File: src/rtl/int_to_fp_seq.sv
// Sequential 32-bit integer to bfloat16 converter, round-to-nearest-even.
// Optional INT_TO_FP_LZC_EN: single-cycle leading-zero count and shift in NORM.
module int_to_fp_seq #(
    parameter bit SIGNED_IN = 1'b1
) (
    input  logic        clk_i,
    input  logic        rst_i,
    input  logic        in_valid_i,
    output logic        in_ready_o,
    input  logic [31:0] int_i,
    output logic        out_valid_o,
    input  logic        out_ready_i,
    output logic [15:0] fp_o,
    output logic [2:0]  flag_o,
    output logic        busy_o
);

    typedef enum logic [1:0] {S_IDLE, S_NORM, S_ROUND, S_DONE} state_t;

    state_t      r_state;
    logic        r_sign;
    logic [31:0] r_mag;
    logic [4:0]  r_sc;
    logic [15:0] r_fp;
    logic [2:0]  r_flag;
    logic        r_out_valid;
    logic        r_in_ready;
    logic        r_busy;

    logic        w_neg;
    logic [31:0] w_mag_in;
    logic [7:0]  w_exp_base;
    logic        w_g;
    logic        w_s;
    logic        w_up;
    logic [14:0] w_em;

    assign w_neg      = SIGNED_IN & int_i[31];
    assign w_mag_in   = w_neg ? (32'd0 - int_i) : int_i;

    // Rounding works on {exp, mant} so a mantissa carry ripples into the exponent.
    assign w_exp_base = 8'd158 - {3'b000, r_sc};
    assign w_g        = r_mag[23];
    assign w_s        = |r_mag[22:0];
    assign w_up       = w_g & (w_s | r_mag[24]);
    assign w_em       = {w_exp_base, r_mag[30:24]} + {14'd0, w_up};

`ifdef INT_TO_FP_LZC_EN
    function automatic logic [4:0] lzc32(input logic [31:0] v);
        logic [4:0] n;
        n = 5'd0;
        for (int i = 0; i < 32; i++) begin
            if (v[i]) begin
                n = 5'(31 - i);
            end else begin
                n = n;
            end
        end
        return n;
    endfunction

    logic [4:0] w_lzc;
    assign w_lzc = lzc32(r_mag);
`endif

    // Control FSM with all handshake and result outputs registered.
    always_ff @(posedge clk_i) begin
        if (rst_i) begin
            r_state     <= S_IDLE;
            r_sign      <= 1'b0;
            r_mag       <= 32'd0;
            r_sc        <= 5'd0;
            r_fp        <= 16'd0;
            r_flag      <= 3'b000;
            r_out_valid <= 1'b0;
            r_in_ready  <= 1'b1;
            r_busy      <= 1'b0;
        end else begin
            case (r_state)
                S_IDLE: begin
                    if (in_valid_i) begin
                        r_sign     <= w_neg;
                        r_mag      <= w_mag_in;
                        r_sc       <= 5'd0;
                        r_in_ready <= 1'b0;
                        r_busy     <= 1'b1;
                        if (int_i == 32'd0) begin
                            r_fp        <= 16'h0000;
                            r_flag      <= 3'b000;
                            r_out_valid <= 1'b1;
                            r_state     <= S_DONE;
                        end else begin
                            r_state     <= S_NORM;
                        end
                    end
                end
                S_NORM: begin
`ifdef INT_TO_FP_LZC_EN
                    r_mag   <= r_mag << w_lzc;
                    r_sc    <= w_lzc;
                    r_state <= S_ROUND;
`else
                    if (r_mag[31]) begin
                        r_state <= S_ROUND;
                    end else if (r_mag[31:24] == 8'd0) begin
                        r_mag <= {r_mag[23:0], 8'd0};
                        r_sc  <= r_sc + 5'd8;
                    end else begin
                        r_mag <= {r_mag[30:0], 1'b0};
                        r_sc  <= r_sc + 5'd1;
                    end
`endif
                end
                S_ROUND: begin
                    r_fp        <= {r_sign, w_em};
                    r_flag      <= (w_g | w_s) ? 3'b100 : 3'b000;
                    r_out_valid <= 1'b1;
                    r_state     <= S_DONE;
                end
                S_DONE: begin
                    if (out_ready_i) begin
                        r_out_valid <= 1'b0;
                        r_in_ready  <= 1'b1;
                        r_busy      <= 1'b0;
                        r_state     <= S_IDLE;
                    end
                end
                default: begin
                    r_out_valid <= 1'b0;
                    r_in_ready  <= 1'b1;
                    r_busy      <= 1'b0;
                    r_state     <= S_IDLE;
                end
            endcase
        end
    end

    assign in_ready_o  = r_in_ready;
    assign out_valid_o = r_out_valid;
    assign fp_o        = r_fp;
    assign flag_o      = r_flag;
    assign busy_o      = r_busy;

endmodule

File: config.mk
export PLATFORM = ihp-sg13g2
export DESIGN_NAME = int_to_fp_seq
export DESIGN_NICKNAME = d
export VERILOG_FILES = /design/src/rtl/int_to_fp_seq.sv
export SDC_FILE = /design/constraint.sdc
export NUM_CORES = 1
export LEC_CHECK = 0
export BUFFER_PORTS_ARGS = -buffer_cell sg13g2_buf_2
export CORE_UTILIZATION = 45
export DETAILED_ROUTE_END_ITERATION = 6
export GPL_TIMING_DRIVEN = 0
export HOLD_SLACK_MARGIN = 0.1
export PLACE_DENSITY = 0.69
export SLEW_MARGIN = 20
export SYNTH_ARGS = -nofsm -noshare
export SYNTH_HDL_FRONTEND = slang
export SYNTH_SLANG_ARGS = --single-unit
File: constraint.sdc
create_clock -name clk_i -period 1.2 [get_ports clk_i]
set_input_delay 0.18 -clock clk_i [delete_from_list [all_inputs] [get_ports clk_i]]
set_output_delay 0.18 -clock clk_i [all_outputs]
set_load 0.1 [all_outputs]
Word-level counts from Yosys, hierarchy flattened --
Index checks and enable logic that the tools add are counted. W data, S select, Z words.
Word-level totals: bits in registers 62, word-level logic and storage cells 71, output and inout port bits 22
Cells by class: reductions and logical operators 15, add/subtract/negate cells 5, multiplexer cells 30, equality and inequality tests 8, bitwise gates (word level) 3
Operator list (number):
- $mux W32 | 4
- $pmux W32 S2 | 1
- $logic_not A32 Y1 | 1
- $mux W16 | 2
- $pmux W16 S2 | 1
- $sub A1 B32 Y32 const A | 1
- $reduce_or A23 Y1 | 1
- $add A15 B1 Y15 | 1
- $mux W5 | 3
- $reduce_and A3 Y1 | 4
- $ne A2 B2 Y1 const B | 5
- $pmux W5 S2 | 1
- $mux W3 | 3
- $logic_not A8 Y1 | 1
- $mux W2 | 4
- $pmux W2 S4 | 1
- $sub A8 B5 Y8 const A | 1
- $mux W1 | 6
- $pmux W3 S2 | 1
- $reduce_bool A2 Y1 | 3
- $add A5 B1 Y5 const B | 1
- $add A5 B4 Y5 const B | 1
- $eq A2 B2 Y1 const B | 2
- $pmux W1 S2 | 2
- other kinds (8) | 10

Logic depth before layout (Yosys ltp) --
Gate-level depths: netlist (run 1).
depth in word-level cells 5, depth in mapped cells 8, gate-level depth less buffers 5

Worst setup path after synthesis (run 1) --
No wires, ideal clock.
path type input-to-reg, from in int_i[19], to reg r_fp[13] (netlist: fp_o[13]), path slack -0.062 ns, path buffers 3, setup time 0.121 ns, stages 8, data arrival time 1.141 ns, cells stage by stage nor4_1 -> and4_1 -> buf_1 -> and3_1 -> a221oi_1 -> buf_2 -> buf_4 -> a21o_1
On the way: cells in the longest elaborated chain, start to end 3
Ends and longest elaborated chain:
- start, declared | RTL line 10 | input logic [31:0] int_i,
- $logic_not A32 Y1 | RTL line 87 | if (int_i == 32'd0) begin
- $ne A2 B2 Y1 (no source line)
- $reduce_and A3 Y1 (no source line)
- end signal, assigned | RTL line 115 | r_fp <= {r_sign, w_em};
- end, declared | RTL line 24 | logic [15:0] r_fp;
Every way passes these cells. A chain may end at the register's enable or synchronous reset.

Worst setup path after layout (run 1) --
from reg r_state[1], to reg r_mag[29]
On the way: cells in the longest elaborated chain, start to end 3, elaborated cells between the ends (all ways) 7, classes of those cells eq/ne: 3; mux: 1; reduce/logical: 3
Ends and longest elaborated chain:
- start, declared | RTL line 20 | state_t r_state;
- start signal, assigned | RTL line 69 | r_state <= S_IDLE;
- start signal, assigned | RTL line 91 | r_state <= S_DONE;
- start signal, assigned | RTL line 93 | r_state <= S_NORM;
- $eq A2 B1 Y1 / $logic_not A2 Y1 (equally long branches) | RTL line 79 | case (r_state)
- $ne A2 B2 Y1 (no source line) / $reduce_bool A2 Y1 (equally long branches)
- $reduce_and A3 Y1 (no source line)
- end signal, assigned | RTL line 83 | r_mag <= w_mag_in;
- end signal, assigned | RTL line 106 | r_mag <= {r_mag[23:0], 8'd0};
- end signal, assigned | RTL line 109 | r_mag <= {r_mag[30:0], 1'b0};
- end, declared | RTL line 22 | logic [31:0] r_mag;
Several ways; a longest one is shown, not always the timed one.

==> out/metrics.csv, run 1 <==
metric,value,unit
result of the run,"finished, violations left",
failing checks,"max-fanout violations, negative setup slack",
vias in the first global route,5562,
critical path's top delay family,buffers and inverters,
layout cell share with drive strength beyond 1,0.2571,
summed instance area of the synthesized netlist,8259,um^2
Die Outline Area,29060,um^2
"commonest cells after routing, fill and taps aside","102 x buf_1, 88 x buf_2, 59 x tiehi",
pins over their fanout limit,1,
CP required,1.40,ns
Post-DRT Antenna Nets,0,
cells traversed along the worst timing path,buf_8 -> nor2b_2 -> buf_2 -> buf_8 -> buf_16 -> buf_16 -> a221oi_1 -> nor4_2 -> a22oi_1 -> nand3_1,
P_leak,0.4523,uW
RSZ-0062 raised after global routing,true,
Clock Root Buffer,buf_4,
count of state elements after synthesis,59,
cell area power density,681.9,nW/um^2
maximum number of pins on one net before global-route repair,17,
placement-stage cell area,9551,um^2
instance count of the mapped netlist,602,
Clock Path Buffers,2,
Metal2 Wirelength,11990,um
Initial Util,0.4628,
max layer used,Metal5,
number of hold violations in the final report,0,
Total Routing Usage GR,0.1184,
post-detailed-placement half-perimeter wirelength,18210,um
Metal4 WL post-DR,3366,um
Detailed Routing Iterations Pass 1,5,
simple-gate share of the synthesized area,0.3388,
portion of the post-synthesis area used by sequential elements,0.3500,
slowest cell on the critical path,a221oi_1,
maximum operating frequency,769.1,MHz
Post-layout nets,916,
total wirelength of the detailed-routed design,26610,um
I/O pin total,58,
diode insertion count for antenna repair,0,
remaining design rule violation count,0,
placeable core region,17840,um^2
Yosys warnings,1,
Worst-path clk slew,0.03,ns
"leading cell type in the layout, fill and taps excluded",buf_1,
clock insertion delay at the later pin of the skew report,0.33,ns
total chip power,8311,uW
largest vdd supply drop,13440,uV
share of the clock period used by the worst path,1.084,
number of max-slew violations in the final report,0,
Vias,6012,
post-route cell area,12190,um^2
Row Count,35,
CTS Buf Count,17,
crit path time final,1.300,ns
total number of clock tree sinks,59,
crit path max fanout,5,
complex-gate fraction of the synthesized area,0.1911,
xor/xnor cell area share of the yosys netlist,0.02636,
Worst-Margin Slew,0.3974,ns
Max-slew headroom,0.8415,
hold crit path type,in -> reg,
average instance area after synthesis,13.72,um^2
wire length of the first global-routing pass,38760,um
"Buf+Inv Stages, Crit Path",5,
Taps Inserted,0,
Setup CP Type,reg -> reg,
Congestion Overflow GR,0,
antenna violations before repair,0,
clock skew,0.008794,ns
H-tree lvl count,4,
synthesis-to-finish area growth,47.56,%
horizontal die dimension,170.5,um
"slowest stage delay, CP",0.25,ns
final critical-path setup slack,-0.1002,ns
"Distinct cells, synth",37,
mux share of post-synthesis cell area,0.02197,
final setup vio count,27,
Metal3 WL,11140,um
max-cap violations,0,
gpl congestion,0.5139,
die boundary height,170.5,um
initial drt markers,598,
Vias per Instance,6.809,
CP endpoint kind,flop,
routed len/inst,30.13,um
TritonCTS clock tree,done,
crit start category,flop,
data arrival at the endpoint of the critical path,1.50,ns
port bufs,54,
main combinational cell family by area after synthesis,simple AND/OR/NAND/NOR gates,
report_power, final:
part           switching (uW)  internal (uW)  total, uW
clock network             613           1020       1630
registers                 247           3110       3360
logic                    1730           1600       3320
total                    2590           5720       8310
area by class of cell:
class | instances | area, um^2
buffer | 44 | 669.5
clock buffer | 17 | 391.9
clock inverter | 5 | 27.22
fill | 862 | 5657
inverter | 22 | 121.6
multi-input combinational | 463 | 5033
sequential | 59 | 2907
tie | 61 | 442.7
timing repair buffer | 212 | 2595
tightest hold or removal path, stage by stage:
cell and delay (ns):
buf_2 0.08, nor4_2 0.04, nand3b_1 0.04, nand3_1 0.07
layer usage:
layer | global-route usage | vias to the layer above
Metal1 | - | 2749
Metal5 | 0 | -
Metal3 | 0.1831 | 531
Metal2 | 0.2909 | 2716
Metal4 | 0.01258 | 16
cell usage after synthesis, drive strengths merged:
| cell type | instances | area, um^2 |
|---|---|---|
| xor2 | 3 | 43.55 |
| nor2 | 48 | 352.0 |
| or4 | 10 | 147.0 |
| a21oi | 48 | 435.5 |
| nor3 | 29 | 277.6 |
| nand3b | 15 | 190.5 |
| o21ai | 53 | 480.8 |
| inv | 22 | 119.8 |
| tielo | 1 | 7.258 |
| nand4 | 23 | 250.4 |
| nand2b | 12 | 108.9 |
| a21o | 19 | 241.3 |
| or3 | 9 | 114.3 |
| nor2b | 5 | 48.99 |
| tiehi | 1 | 7.258 |
| or2 | 8 | 74.39 |
| buf | 56 | 459.0 |
| mux2 | 10 | 181.4 |
| and3 | 5 | 63.50 |
| dfrbpq | 59 | 2890 |
| a22oi | 8 | 86.79 |
| nand3 | 46 | 417.3 |
| xnor2 | 12 | 174.2 |
| and4 | 6 | 87.09 |
| a221oi | 23 | 333.8 |
| and2 | 9 | 81.65 |
| nand2 | 35 | 257.6 |
| nor4 | 27 | 326.6 |
logic make-up after synthesis:
kind of cell / after synthesis
flip-flops: 59
AND/OR/NAND/NOR: 287
AO/OA/AOI/OAI: 151
other: 2
multiplexers: 10
XOR/XNOR: 15
buffers and inverters: 78
sequential cells by signal, indices dropped and copies added (netlist names):
| name | flops |
|---|---|
| busy_o | 1 |
| out_valid_o | 1 |
| fp_o | 15 |
| in_ready_o | 1 |
| flag_o | 1 |
| r_state | 2 |
| r_mag | 32 |
| r_sc | 5 |
| r_sign | 1 |
repair_timing:
item,CTS,global route
hold endpoints to repair,8,0
cloned,0,0
endpoints found under the setup margin,55,55
setup buffers,72,37
pin swaps,47,66
hold buffers,8,0
resized for setup,159,59
path summary, 6_finish.rpt:
kind	depth (start not counted)	end	start	slack, ns
worst max register to register	10	r_mag[29]	r_state[1]	-0.10
worst min register to register	1	fp_o[3]	fp_o[3]	0.31
worst min-delay path	4	r_mag[18]	int_i[18]	0.13
worst max-delay path	10	r_mag[29]	r_state[1]	-0.10
metrics by stage:
step / util / instances / hold slack (ns) / worst slack (ns) / setup TNS [ns]
after floorplan: - / 661 / 0.2768 / -0.002782 / -0.02759
after global placement: 0.5161 / 715 / 0.2965 / -0.4536 / -16.03
after detailed placement: 0.5352 / 762 / 0.3006 / -0.7940 / -31.28
after CTS: 0.6449 / 851 / 0.1031 / -0.04505 / -0.4602
after global routing: 0.6830 / 883 / 0.1118 / -0.1496 / -2.402
final: 0.6830 / 883 / 0.1311 / -0.1002 / -1.126
Power figures use the tool's default switching activity.
==> run 2: changes to the inputs <==
- CELL_PAD_IN_SITES_DETAIL_PLACEMENT: not set -> 0
- CELL_PAD_IN_SITES_GLOBAL_PLACEMENT: not set -> 1
- CORE_UTILIZATION: 45 -> 42
- PLACE_DENSITY: 0.69 -> 0.8
==> run 2 against run 1 <==
  * The flow still finishes with violations (max-fanout violations, negative setup slack)
  * Largest cell class unchanged
  * Sequential power is essentially flat
  * Via count shrank 1.7%
  * Clock-buffer cell count unchanged
  * Sequential cell count is the same
  * Total power increased by 15%
  * Hold slack better by 0.0018 ns
  * Sequential share of layout area shrank 0.69 points
  * Die area increased by 5.7%
  * Cell count is 0.91% lower
  * Critical path type unchanged
  * Wire length is 2.6% higher
==> out/metrics.csv, run 2 (synthesized netlist as in run 1, its figures left out) <==
metric,value,unit,change
hold crit path type,in -> reg,,
placement-stage cell area,9551,um^2,unchanged
Metal3 WL,11610,um,+4.2%
Metal4 WL post-DR,2531,um,-25%
Die Outline Area,30710,um^2,+5.7%
crit start category,flop,,
Vias per Instance,6.757,,-0.76%
Clock Path Buffers,2,,unchanged
Initial Util,0.4345,,-0.02832
CP required,1.35,ns,-0.05 ns
Total Routing Usage GR,0.1158,,-0.002584
total number of clock tree sinks,59,,unchanged
"slowest stage delay, CP",0.20,ns,-0.05 ns
Worst-path clk slew,0.03,ns,about the same
Setup CP Type,reg -> reg,,
non-filler cells in the finished layout,875,,-0.91%
failing checks,"max-fanout violations, negative setup slack",,
I/O pin total,58,,unchanged
"commonest cells after routing, fill and taps aside","94 x buf_2, 86 x buf_1, 59 x tiehi",,
Max-slew headroom,0.8684,,+0.02684
data arrival at the endpoint of the critical path,1.45,ns,-0.05 ns
area taken by flip-flops and latches,2907,um^2,unchanged
max FFs per register,32,,unchanged
initial drt markers,493,,-18%
hold_ws,0.1329,ns,+0.001787 ns
synthesis-to-finish area growth,51.93,%,
RSZ-0062 raised after global routing,true,,
fill cell count,939,,+8.9%
"Buf+Inv Stages, Crit Path",5,,unchanged
placeable core region,19010,um^2,+6.5%
Detailed Routing Iterations Pass 1,4,,-1
crit path max fanout,5,,unchanged
TritonCTS clock tree,done,,
Taps Inserted,0,,unchanged
Clock Root Buffer,buf_8,,
final critical-path setup slack,-0.1022,ns,-0.001951 ns
maximum operating frequency,767.9,MHz,-0.15%
die boundary height,175.2,um,+2.8%
port bufs,54,,unchanged
Row Count,36,,+2.9%
vias in the first global route,5486,,-1.4%
number of hold violations in the final report,0,,unchanged
"leading cell type in the layout, fill and taps excluded",buf_2,,
Metal2 Wirelength,12990,um,+8.3%
Post-layout nets,908,,-0.87%
post-detailed-placement half-perimeter wirelength,18990,um,+4.3%
Biggest register,r_mag,,
placed insts,762,,unchanged
number of max-slew violations in the final report,0,,unchanged
area of combinational cells with multiple inputs,5066,um^2,+0.65%
crit path time final,1.302,ns,+0.001951 ns
antenna violations before repair,0,,unchanged
clock skew,0.009147,ns,+0.0003528 ns
slowest cell on the critical path,dfrbpq_2,,
layout cell share with drive strength beyond 1,0.2823,,+0.02521
Post-DRT Antenna Nets,0,,unchanged
CTS Buf Count,17,,unchanged
post-route cell area,12550,um^2,+3.0%
total wirelength of the detailed-routed design,27290,um,+2.6%
remaining design rule violation count,0,,unchanged
Congestion Overflow GR,0,,unchanged
routed len/inst,31.19,um,+3.5%
gpl congestion,0.4945,,-3.8%
result of the run,"finished, violations left",,
critical path's top delay family,buffers and inverters,,
cell area power density,762.9,nW/um^2,+12%
H-tree lvl count,4,,unchanged
pins over their fanout limit,1,,unchanged
max-cap violations,0,,unchanged
largest vdd supply drop,11500,uV,-14%
P_leak,0.5128,uW,+13%
maximum number of pins on one net before global-route repair,17,,unchanged
final setup vio count,23,,-15%
Worst-Margin Slew,0.3301,ns,-0.06729 ns
CP endpoint kind,flop,,
share of the clock period used by the worst path,1.085,,+0.001626
clock insertion delay at the later pin of the skew report,0.29,ns,-0.04 ns
Vias,5912,,-1.7%
cells traversed along the worst timing path,buf_8 -> nor2b_2 -> buf_2 -> buf_8 -> buf_16 -> buf_16 -> a221oi_1 -> nor4_2 -> a22oi_1 -> nand3_1,,
horizontal die dimension,175.2,um,+2.8%
diode insertion count for antenna repair,0,,unchanged
wire length of the first global-routing pass,39810,um,+2.7%
run 2: layout make-up:
class,instances,share of cell area
Clock inverter,5,0.002169
Sequential cell,59,0.2316
Multi-Input combinational cell,463,0.4037
Clock buffer,17,0.05972
Buffer,44,0.05581
Timing Repair Buffer,204,0.2020
Inverter,22,0.009688
Tie cell,61,0.03528
run 2: metrics by stage:
step	setup TNS, ns	total power, uW	worst slack [ns]	utilization
2_1_floorplan	-0.02759	4690	-0.002782	-
3_3_place_gp	-16.61	5287	-0.4762	0.4845
3_5_place_dp	-31.67	5440	-0.8318	0.5025
4_1_cts	-1.404	9219	-0.09105	0.6308
5_1_grt	-3.353	9910	-0.1766	0.6602
6_report	-0.9407	9573	-0.1022	0.6602
run 2: worst paths after layout:
kind	startpoint	to	slack, ns	cells past startpoint
worst max register to register	r_state[1]	r_mag[29]	-0.10	10
worst min register to register	fp_o[5]	fp_o[5]	0.31	1
worst max-delay path	r_state[1]	r_mag[29]	-0.10	10
worst min-delay path	int_i[27]	r_mag[27]	0.13	3
run 2: metal layers:
metal	track usage	vias to the layer above	part of all wire
Metal5	0	-	0.0060
Metal4	0.007519	14	0.093
Metal3	0.1767	406	0.43
Metal2	0.2929	2744	0.48
Metal1	-	2748	-
run 2: where the power goes:
group	total [uW]	switching [uW]	internal (uW)
Combinational	3400	1750	1650
Clock	2790	788	2000
Sequential	3380	267	3110
run 2: timing repair:
action                                  CTS  global route
hold buffers                              2             0
pin swaps                                67            70
hold endpoints to repair                  2             0
setup buffers                            71            36
gates resized for setup                 185            65
endpoints found under the setup margin   57            57
cloned                                    0             0
run 2: worst register-to-register path, stage by stage (launching register included):
cell and delay [ns]:
dfrbpq_2 0.20, buf_8 0.08, nor2b_2 0.04, buf_2 0.09, buf_8 0.09, buf_16 0.07
buf_16 0.07, a221oi_1 0.20, nor4_2 0.08, a22oi_1 0.10, nand3_1 0.12
